[config.mk]
export PLATFORM = ihp-sg13g2
export DESIGN_NAME = uart_rx
export DESIGN_NICKNAME = d
export VERILOG_FILES = /design/src/rtl/uart_pkg.sv /design/src/rtl/uart_rx_sync.sv /design/src/rtl/uart_rx.sv
export SDC_FILE = /design/constraint.sdc
export NUM_CORES = 1
export LEC_CHECK = 0
export BUFFER_PORTS_ARGS = -buffer_cell sg13g2_buf_4
export CAP_MARGIN = 30
export CORE_ASPECT_RATIO = 1.2
export CORE_MARGIN = 20
export CORE_UTILIZATION = 45
export DETAILED_ROUTE_END_ITERATION = 8
export HOLD_SLACK_MARGIN = 0.12
export PLACE_DENSITY = 0.6
export RECOVER_POWER = 100
export SLEW_MARGIN = 20
export SYNTH_ARGS = -nofsm -noshare
export SYNTH_HDL_FRONTEND = slang
export SYNTH_SLANG_ARGS = --single-unit
export TNS_END_PERCENT = 1
[constraint.sdc]
create_clock -name sysclk -period 1.48 [get_ports sysclk]
set_input_delay 0.296 -clock sysclk [delete_from_list [all_inputs] [get_ports sysclk]]
set_output_delay 0.296 -clock sysclk [all_outputs]
set_load 0.01 [all_outputs]
[src/rtl/uart_pkg.sv]
// uart_pkg: shared receiver state encoding and parity modes
package uart_pkg;
  typedef enum logic [2:0] {IDLE, START, DATA, PARITY, STOP} rx_state_t;
  localparam logic PARITY_NONE = 1'b0;
  localparam logic PARITY_EVEN = 1'b1;
endpackage

[src/rtl/uart_rx_sync.sv]
// uart_rx_sync: two-flop synchroniser with parameterised reset value
module uart_rx_sync #(
  parameter logic RST_VAL = 1'b1
) (
  input  logic sysclk,
  input  logic reset_n,
  input  logic d,
  output logic q
);
  logic [1:0] ff;
  always_ff @(posedge sysclk)
    ff <= !reset_n ? {2{RST_VAL}} : {ff[0], d};
  assign q = ff[1];
endmodule

[src/rtl/uart_rx.sv]
// uart_rx: 8N1/8E1 serial receiver with mid-bit sampling, parity and framing checks
module uart_rx
  import uart_pkg::*;
#(
  parameter int N       = 8,
  parameter int PSCALER = 1,
  parameter int DIV     = 10
) (
  input  logic         sysclk,
  input  logic         reset_n,
  input  logic         parity_i,
  input  logic         rx_i,
  output logic [N-1:0] rx_data_o,
  output logic         rx_valid_o,
  output logic         rx_parity_err_o,
  output logic         rx_frame_err_o,
  output logic         rx_busy_o
);
  localparam int BIT_CYC = PSCALER * DIV;
  localparam int CW      = $clog2(BIT_CYC);
  localparam int BW      = $clog2(N + 1);
  rx_state_t      state;
  logic           rx_s, rx_q, par_mode, par_err, stop_bit, done, fin;
  logic [CW-1:0]  cnt;
  logic [BW-1:0]  bits;
  logic [N-1:0]   shift;
  logic           tick_half, tick_full;
  uart_rx_sync #(.RST_VAL(1'b1)) u_sync (
    .sysclk (sysclk),
    .reset_n(reset_n),
    .d      (rx_i),
    .q      (rx_s)
  );
  assign tick_half = cnt == CW'(BIT_CYC / 2 - 1);
  assign tick_full = cnt == CW'(BIT_CYC - 1);
  always_ff @(posedge sysclk) begin
    if (!reset_n) begin
      state           <= IDLE;
      rx_q            <= 1'b1;
      cnt             <= '0;
      bits            <= '0;
      shift           <= '0;
      par_mode        <= PARITY_NONE;
      par_err         <= 1'b0;
      stop_bit        <= 1'b1;
      done            <= 1'b0;
      fin             <= 1'b0;
      rx_data_o       <= '0;
      rx_valid_o      <= 1'b0;
      rx_parity_err_o <= 1'b0;
      rx_frame_err_o  <= 1'b0;
      rx_busy_o       <= 1'b0;
    end else begin
      rx_q       <= rx_s;
      rx_valid_o <= fin;
      fin        <= 1'b0;
      if (fin) begin
        rx_data_o       <= shift;
        rx_parity_err_o <= par_err;
        rx_frame_err_o  <= !stop_bit;
      end
      case (state)
        IDLE: if (rx_q && !rx_s) begin
          state     <= START;
          cnt       <= '0;
          bits      <= BW'(N);
          par_mode  <= parity_i;
          par_err   <= 1'b0;
          rx_busy_o <= 1'b1;
        end
        START: if (tick_half) begin
          cnt       <= '0;
          state     <= rx_s ? IDLE : DATA;
          rx_busy_o <= !rx_s;
        end else cnt <= cnt + 1'b1;
        DATA: if (tick_full) begin
          cnt   <= '0;
          shift <= (shift >> 1) | (N'(rx_s) << (N - 1));
          bits  <= bits - 1'b1;
          if (bits == BW'(1)) state <= (par_mode == PARITY_EVEN) ? PARITY : STOP;
        end else cnt <= cnt + 1'b1;
        PARITY: if (tick_full) begin
          cnt     <= '0;
          par_err <= rx_s != ^shift;
          state   <= STOP;
        end else cnt <= cnt + 1'b1;
        STOP: if (done) begin
          if (stop_bit || rx_s) begin
            state     <= IDLE;
            done      <= 1'b0;
            rx_busy_o <= 1'b0;
          end
        end else if (tick_full) begin
          cnt      <= '0;
          stop_bit <= rx_s;
          done     <= 1'b1;
          fin      <= 1'b1;
        end else cnt <= cnt + 1'b1;
        default: state <= IDLE;
      endcase
    end
  end
endmodule
Yosys cells after proc, flatten, opt, wreduce, memory -nomap -nowiden
Index checks and enable logic that the tools add are counted.
- register bits after elaboration: 39
- input bits: 4
- $add $sub $neg: 2
- eq/ne operators: 16
- mux-type cells: 29
- bitwise logic cells: 4
- reductions and logical operators: 20
- operator list (cell ; count):
    $mux W3 ; 8
    $mux W4 ; 6
    $ne A2 B2 Y1 const B ; 8
    $pmux W4 S4 ; 1
    $pmux W3 S5 ; 1
    $reduce_and A3 Y1 ; 4
    $mux W1 ; 9
    $or A7 B8 Y8 ; 1
    $pmux W4 S2 ; 1
    $reduce_xor A8 Y1 ; 1
    $reduce_and A7 Y1 ; 1
    $eq A3 B2 Y1 const B ; 2
    $reduce_and A5 Y1 ; 1
    $add A4 B1 Y4 const B ; 1
    $eq A4 B1 Y1 const B ; 1
    $eq A4 B3 Y1 const B ; 1
    $eq A4 B4 Y1 const B ; 1
    $reduce_and A2 Y1 ; 2
    $reduce_bool A2 Y1 ; 2
    $reduce_bool A4 Y1 ; 1
    $sub A4 B1 Y4 const B ; 1
    $eq A3 B1 Y1 const B ; 1
    $eq A3 B3 Y1 const B ; 1
    $logic_not A3 Y1 ; 1
    11 further kinds ; 14

Logic depth before layout (Yosys ltp)
Gate-level depths: netlist of run 1.
- word-level depth: 4
- mapped depth: 7

By module
From an unflattened synthesis of run 1, not the netlist that was laid out.
- cells, all modules: 213
- area, all modules: 3552.5 µm²
- by module, submodules not included (module ; times used ; cells an instance ; area an instance (µm²) ; sequential area each (µm²)):
    uart_rx ; 1 ; 208 ; 3429.1 ; 1812.6
    uart_rx_sync ; 1 ; 5 ; 123.4 ; 98.0

Worst setup path before layout of run 1
No wires, ideal clock.
- path kind: register to register
- from: reg state[0]
- to: reg cnt[3]
- setup time: 120 ps
- arrival: 907 ps
- setup slack: 453 ps
- stages on the path, launching flop included: 7
- path buffers: 1
- cell sequence: dfrbpq_1 buf_8 or3_1 a22oi_1 nand4_1 xor2_1 nor2_2
- longest elaborated chain between the ends: 4
- elaborated cells on any way between the ends: 11
- classes of those cells: eq/ne: 6; mux: 1; reduce/logical: 4
- RTL lines (element ; RTL line ; source):
    start: declaration ; uart_rx.sv:22 ; rx_state_t state;
    start signal: assignment ; uart_rx.sv:73 ; state <= rx_s ? IDLE : DATA;
    start signal: assignment ; uart_rx.sv:80 ; if (bits == BW'(1)) state <= (par_mode == PARITY_EVEN) ? PARITY : STOP;
    $eq A3 B2 Y1 ; uart_rx.sv:62 ; case (state)
    $reduce_or A2 Y1 (no source line) ; n/a ;
    $reduce_bool A4 Y1 (no source line) ; n/a ;
    $reduce_and A3 Y1 (no source line) ; n/a ;
    end signal: assignment ; uart_rx.sv:75 ; end else cnt <= cnt + 1'b1;
    end signal: assignment ; uart_rx.sv:81 ; end else cnt <= cnt + 1'b1;
    end signal: assignment ; uart_rx.sv:86 ; end else cnt <= cnt + 1'b1;
    end: declaration ; uart_rx.sv:24 ; logic [CW-1:0] cnt;
Parallel ways exist; a longest one is shown, timed or not.
A chain may end at the register's enable or synchronous reset.

Worst setup path in the final report of run 1
- from: reg cnt[0]
- to: reg shift[6]
- longest elaborated chain between the ends: 2
- RTL lines (element ; RTL line ; source):
    $eq A4 B4 Y1 ; uart_rx.sv:35 ; assign tick_full = cnt == CW'(BIT_CYC - 1);
    $reduce_and A2 Y1 (no source line) ; n/a ;
    end signal: assignment ; uart_rx.sv:78 ; shift <= (shift >> 1) | (N'(rx_s) << (N - 1));
    end: declaration ; uart_rx.sv:26 ; logic [N-1:0] shift;
Every way passes these cells.

==> results of run 1 <==
[per-stage QoR]
stage | worst slack [ns] | hold slack [ns] | total power [mW] | utilization [%] | cells
3_3_place_gp | 0.292 | 0.254 | 1.51 | 53.0 | 272
4_1_cts | 0.246 | 0.209 | 1.97 | 54.7 | 282
5_1_grt | 0.108 | 0.217 | 2.02 | 54.1 | 282
3_5_place_dp | 0.267 | 0.279 | 1.51 | 53.0 | 272
6_report | 0.212 | 0.220 | 1.95 | 54.1 | 282
2_1_floorplan | 0.453 | 0.253 | 1.49 | - | 256
[sequential cells by signal, indices dropped and copies added (netlist names)]
name	flops
rx_busy_o	1
rx_valid_o	1
u_sync.ff	2
par_err	1
rx_frame_err_o	1
stop_bit	1
rx_q	1
par_mode	1
bits	4
fin	1
shift	8
state	3
rx_parity_err_o	1
cnt	4
rx_data_o	8
done	1
[layer usage]
metal / wire, µm / global-route usage (%)
Metal5: 0 / 0
Metal4: 80 / 0
Metal3: 2270 / 7.46
Metal2: 3140 / 12.7
[cell type report]
cell class	instances	area, µm²	area share, %
Multi-Input combinational cell	162	1550	37.2
Sequential cell	39	1910	45.8
Timing Repair Buffer	28	270	6.48
Clock inverter	1	5.44	0.130
Inverter	4	21.8	0.522
Clock buffer	9	131	3.13
Tie cell	39	283	6.78
[worst paths after layout]
| check | startpoint | endpoint | cells after the start |
|---|---|---|---|
| setup reg to reg | cnt[0] | shift[6] | 6 |
| setup / recovery | cnt[0] | shift[6] | 6 |
| hold / removal | rx_i | u_sync.ff[0] | 2 |
| hold reg to reg | u_sync.ff[0] | u_sync.ff[1] | 1 |
[power groups by stage]
stage / clock (mW) / sequential (mW) / combinational (mW)
floorplan: 0 / 1.44 / 0.0538
global placement: 0 / 1.44 / 0.0684
detailed placement: 0 / 1.44 / 0.0684
CTS: 0.478 / 1.43 / 0.0690
global route: 0.517 / 1.42 / 0.0778
finish: 0.454 / 1.43 / 0.0683
[cells by family (layout without fill, tap and decap cells)]
family	Yosys count	in the layout	synth area share (%)
other	1	39	0.201
DFF	39	39	52.8
AOI/OAI and AO/OA	44	44	11.5
buffers and inverters	16	42	4.01
muxes	5	5	2.51
xor gates and xnor gates	13	13	5.22
and+or+nand+nor	100	100	23.8
[synth_stat cells (4+ instances only)]
cell	instances	area share (%)
o21ai_1	11	2.8
xor2_1	4	1.6
dfrbpq_1	39	53
a21oi_1	27	6.8
buf_1	6	1.2
inv_1	4	0.60
nand2b_1	19	4.8
nor2b_1	7	1.8
nor4_1	4	1.2
nand3_1	6	1.5
nor3_1	5	1.3
and2_1	9	2.3
mux2_1	5	2.5
xnor2_1	9	3.6
nor2_1	9	1.8
nand2_1	32	6.4
==> impl_results.md, run 1 <==
* Status: completed
* Routability Congestion at 0.469
* Number of max-cap violations at 0
* Net Switching at 0.278 mW
* CP required at 1.57 ns
* Clk pin slew, worst setup/hold paths at 0.04 ns
* Overall routing resource usage at 4.92%
* Unrepaired setup endpoints after global routing: false
* Synth-to-layout area growth at 15.3%
* #FFs+latches synth at 39
* CTS Hold Bufs at 0
* Routed Antenna Nets at 0
* Top FF cell, synth: dfrbpq_1
* Clk pwr share at 23.3%
* Starting DRT DRC Count at 77
* Post-synthesis cell type count at 28
* CTS resizes at 0
* Yosys Warn Count at 1
* Critical Path Fanout Max at 8
* Post-synthesis sequential area ratio at 52.8%
* CTS tree: done
* CTS Sinks at 39
* Min Tclk post-route at 1.27 ns
* Starting Density at 46.9%
* Vert. Die Dim at 138 µm
* # diodes at 0
* Slowest stage delay, CP at 0.28 ns
* Crit-path leading delay family: simple AND/OR/NAND/NOR gates
* Worst-Margin Slew at 0.266 ns
* Core Area at 7710 µm²
* Max Clock Skew at 0.00334 ns
* Largest net degree at the start of global routing at 9
* Setup tns final at 0 ns
* Initial antenna violation count at 0
* First-pass GRT wire length at 9130 µm
* Bufs on Longest Clock Path at 2
* FF-to-FF setup slack at 0.21 ns
* Crit end category: flip-flop
* Cell Pwr Density at 467 nW/µm²
* Worst path cell trace: buf_1 -> nand2b_1 -> nor2_1 -> and3_1 -> nand2_1 -> a21oi_1
* Switching part of the total at 14.3%
* Most frequent cells in the layout: dfrbpq_1 (39), tiehi (39), nand2_1 (32), a21oi_1 (27), nand2b_1 (19)
* CTS buffer count at 9
* I/O pins at 16
* Post-DP HPWL at 4230 µm
* Type of the worst min-delay path: in2reg
* Kind of critical path: reg2reg
* Syn Inst Count at 218
* Max-fanout violation count at 0
* Synth Cell Area at 3620 µm²
* Remaining global-route overflow at 0
* Die W at 122 µm
* Number of buffers added on ports at 15
* DR pass1 iterations at 4
* Peak Freq at 789 MHz
* Clock Latency Late Sink at 0.23 ns
* Setup bufs post-CTS at 0
* Die area at 16,800 µm²
* Wire length per cell at 19.5 µm
* Fin nets at 287
* Residual DRC at 0
* DR vias/cell at 5.37
* CP max stage cell: and3_1
* Row Count at 25
* Comb power frac at 3.5%
* Final WL at 5490 µm
* Area after DPL at 4080 µm²
* Design area at 4170 µm²
* Arr. time, crit path at 1.36 ns
* Tcrit/Tclk final at 85.7%
* Int Power at 1.67 mW
* Final hold vios at 0
* Total number of vias at 1,513
* Share of cells above drive strength 1 at 4.96%
* Sequential Power Share at 73.2%
* Syn_area_per_cell at 16.6 µm²
* Fill count at 460
* # Taps at 0
* Fin. max-slew vios at 0
* Cell leakage power at 230 nW
* Endpoints failing setup at 0
* VDD IR max at 0.00332 V
* Slew HR at 89.4%
* Worst Path Buf+Inv at 1
* CTS root buf: buf_4
* Htree depth at 3
* Startpoint types: flip-flop
* Vias in the first global route at 1,530
No activity file was read; power rests on OpenSTA's default activity.
==> run 2: changes to the inputs <==
HOLD_SLACK_MARGIN = default   (was 0.12)
SYNTH_HIERARCHICAL = 1   (was default)
==> run 2 against run 1 <==
Effect of this change:
- via count fell by 3.9%
- largest cell class unchanged
- worst setup slack gained 0.060 ns
- clock skew grew 0.0013 ns
- die area decreased by 1.2%
- global-route usage is 0.14 points lower
- hold slack better by 0.0049 ns
- largest power group unchanged
- non-clock buffer count did not move
- critical path type unchanged
- combinational power rose to 3.5 times the previous value
==> impl_results.md, run 2 <==
* Synth-to-layout area growth at 17.5%
* Number of max-cap violations at 0 (unchanged)
* Slew HR at 90.7% (+1.3 points)
* Crit end category: flip-flop
* FF+latch area at 1910 µm² (unchanged)
* Clock Latency Late Sink at 0.23 ns (about the same)
* CTS resizes at 0 (unchanged)
* Startpoint types: flip-flop
* Vias in the first global route at 1,489 (-2.7%)
* Fin. max-slew vios at 0 (unchanged)
* Overall routing resource usage at 4.78% (-0.14 points)
* Post-synth top cells: dfrbpq_1 (39), nand2b_1 (27), a21oi_1 (25)
* Max-fanout violation count at 0 (unchanged)
* Type of the worst min-delay path: in2reg
* Syn_area_per_cell at 16.7 µm² (+0.50%)
* CP required at 1.60 ns (+0.03 ns)
* Starting Density at 46.6% (-0.30 points)
* VDD IR max at 0.00431 V (+30%)
* Syn Inst Count at 213 (-2.3%)
* Top FF cell, synth: dfrbpq_1
* Unrepaired setup endpoints after global routing: false
* Post-synth top area share at 53.8% (+0.97 points)
* DR vias/cell at 5.21 (-2.9%)
* Post-synthesis cell type count at 24 (-14%)
* Routability Congestion at 0.475 (+1.3%)
* Core Area at 7620 µm² (-1.2%)
* Setup bufs post-CTS at 0 (unchanged)
* Critical Path Fanout Max at 8 (unchanged)
* Remaining global-route overflow at 0 (unchanged)
* Tcrit/Tclk final at 81.6% (-4.1 points)
* CTS buffer count at 9 (unchanged)
* Max Clock Skew at 0.00460 ns (+0.00126 ns)
* Die area at 16,600 µm² (-1.2%)
* Largest net degree at the start of global routing at 9 (unchanged)
* # Taps at 0 (unchanged)
* Endpoints failing setup at 0 (unchanged)
* CTS Hold Bufs at 0 (unchanged)
* Fin nets at 284 (-1.0%)
* Kind of critical path: reg2reg
* Synth area leaders: dfrbpq_1 (54%), nand2b_1 (6.9%), a21oi_1 (6.4%)
* Arr. time, crit path at 1.33 ns (-0.03 ns)
* # diodes at 0 (unchanged)
* Share of cells above drive strength 1 at 4.66% (-0.31 points)
* Metal3 routed WL at 2080 µm (-8.6%)
* #FFs+latches synth at 39 (unchanged)
* Top Registers: rx_data_o: 8 flops, shift: 8 flops
* Starting DRT DRC Count at 68 (-12%)
* DR WL Metal4 at 63 µm (-21%)
* First-pass GRT wire length at 8660 µm (-5.1%)
* Cell leakage power at 225 nW (-2.0%)
* Min-delay src: rx_i
* Synth Cell Area at 3550 µm² (-1.8%)
* R2r startpoint: state[0]
* Die W at 121 µm (-0.61%)
* Peak Freq at 828 MHz (+5.0%)
* Worst-Margin Slew at 0.234 ns (-0.0324 ns)
* Total number of vias at 1,454 (-3.9%)
* Number of buffers added on ports at 15 (unchanged)
* Wl on Metal2 at 3040 µm (-3.1%)
* Hold slack at 0.225 ns (+0.00493 ns)
* CTS Sinks at 39 (unchanged)
* I/O pins at 16 (unchanged)
* Multi-input logic area at 1530 µm² (-1.5%)
* Count leader, synth: dfrbpq_1
* Htree depth at 3 (unchanged)
* CP Launch Point: state[0]
* CTS root buf: buf_4
* Wire length per cell at 18.6 µm (-4.6%)
* Placed Cells at 269 (-1.1%)
* Final hold vios at 0 (unchanged)
* Min Tclk post-route at 1.21 ns (-0.0599 ns)
* FF-to-FF setup slack at 0.27 ns (+0.06 ns)
* Status: completed
* Clk pin slew, worst setup/hold paths at 0.04 ns (about the same)
* Most frequent cells in the layout: dfrbpq_1 (39), tiehi (39), nand2b_1 (27), a21oi_1 (25), nand2_1 (24)
* Bufs on Longest Clock Path at 2 (unchanged)
* Setup tns final at 0 ns (unchanged)
* Final WL at 5180 µm (-5.6%)
* Post-synth top area cell: dfrbpq_1
* Residual DRC at 0 (unchanged)
* CTS tree: done
* Initial antenna violation count at 0 (unchanged)
* Vert. Die Dim at 137 µm (-0.64%)
* Fill count at 450 (-2.2%)
* Cell Pwr Density at 522 nW/µm² (+12%)
* Yosys Warn Count at 4 (+3)
* Routed Antenna Nets at 0 (unchanged)
* Row Count at 25 (unchanged)
* Post-synthesis sequential area ratio at 53.8% (+0.97 points)
* DR pass1 iterations at 4 (unchanged)
* Post-DP HPWL at 3980 µm (-5.9%)
* Final Non-Filler Cells at 279 (-1.1%)
[run 2: cell count changes after synthesis, moves of 3 or more]
| cell | previous run | this run |
|---|---|---|
| nor2_1 | 9 | 17 |
| buf_1 | 6 | 9 |
| nand2_1 | 32 | 24 |
| buf_2 | 3 | 0 |
| nand2b_1 | 19 | 27 |
| a21o_1 | 3 | 0 |
| nor4_1 | 4 | 1 |
| o21ai_1 | 11 | 8 |
[run 2: cell type report]
| cell class | count | area share (%) |
|---|---|---|
| inverters | 5 | 0.652 |
| clock buffers | 9 | 3.13 |
| multi-input cells | 158 | 36.6 |
| repair buffers | 28 | 6.95 |
| tie cells | 39 | 6.78 |
| clock inverters | 1 | 0.130 |
| flip-flops and latches | 39 | 45.8 |
[run 2: critical path: stages (launching register included)]
cell	delay, ns
dfrbpq_1	0.24
nor2_1	0.18
nand3_1	0.17
o21ai_1	0.13
nor2b_1	0.18
mux2_1	0.12
and2_1	0.08
[run 2: power by group]
part | switching (mW) | total (mW) | internal, mW
logic | 0.127 | 0.238 | 0.111
registers | 0.0237 | 1.48 | 1.46
clock network | 0.237 | 0.461 | 0.225
total | 0.387 | 2.18 | 1.79
[run 2: cell families (layout without fill, tap and decap cells)]
group                     count (synthesis)  in the layout  share of synthesized area [%]
AOI/OAI and AO/OA                        36             36                           9.34
and+or+nand+nor                         102            102                           25.0
xor gates and xnor gates                 13             13                           5.31
muxes                                     7              7                           3.58
other                                     2             39                          0.409
buffers and inverters                    14             43                           2.60
DFF                                      39             39                           53.8
[run 2: per-stage QoR]
stage	worst slack (ns)	power [mW]	instance area [µm²]	util (%)
final	0.272	2.18	4170	54.8
after global routing	0.148	2.27	4170	54.8
after CTS	0.278	2.20	4200	55.2
after detailed placement	0.305	1.74	4070	53.4
after global placement	0.308	1.74	4070	53.4
after floorplan	0.421	1.68	3820	-
[run 2: metal layers]
layer   vias up  track usage (%)  share of wire, %
Metal1      833                -                 -
Metal2      611             12.9                59
Metal3       10             6.85                40
Metal4        0                0               1.2
Metal5        -                0                 0
[run 2: path summary, 6_finish.rpt]
check	end	depth (start not counted)
worst max-delay path	cnt[0]	6
worst min-delay path	u_sync/ff[0]	2
worst max register to register	cnt[0]	6
worst min register to register	u_sync/ff[1]	1
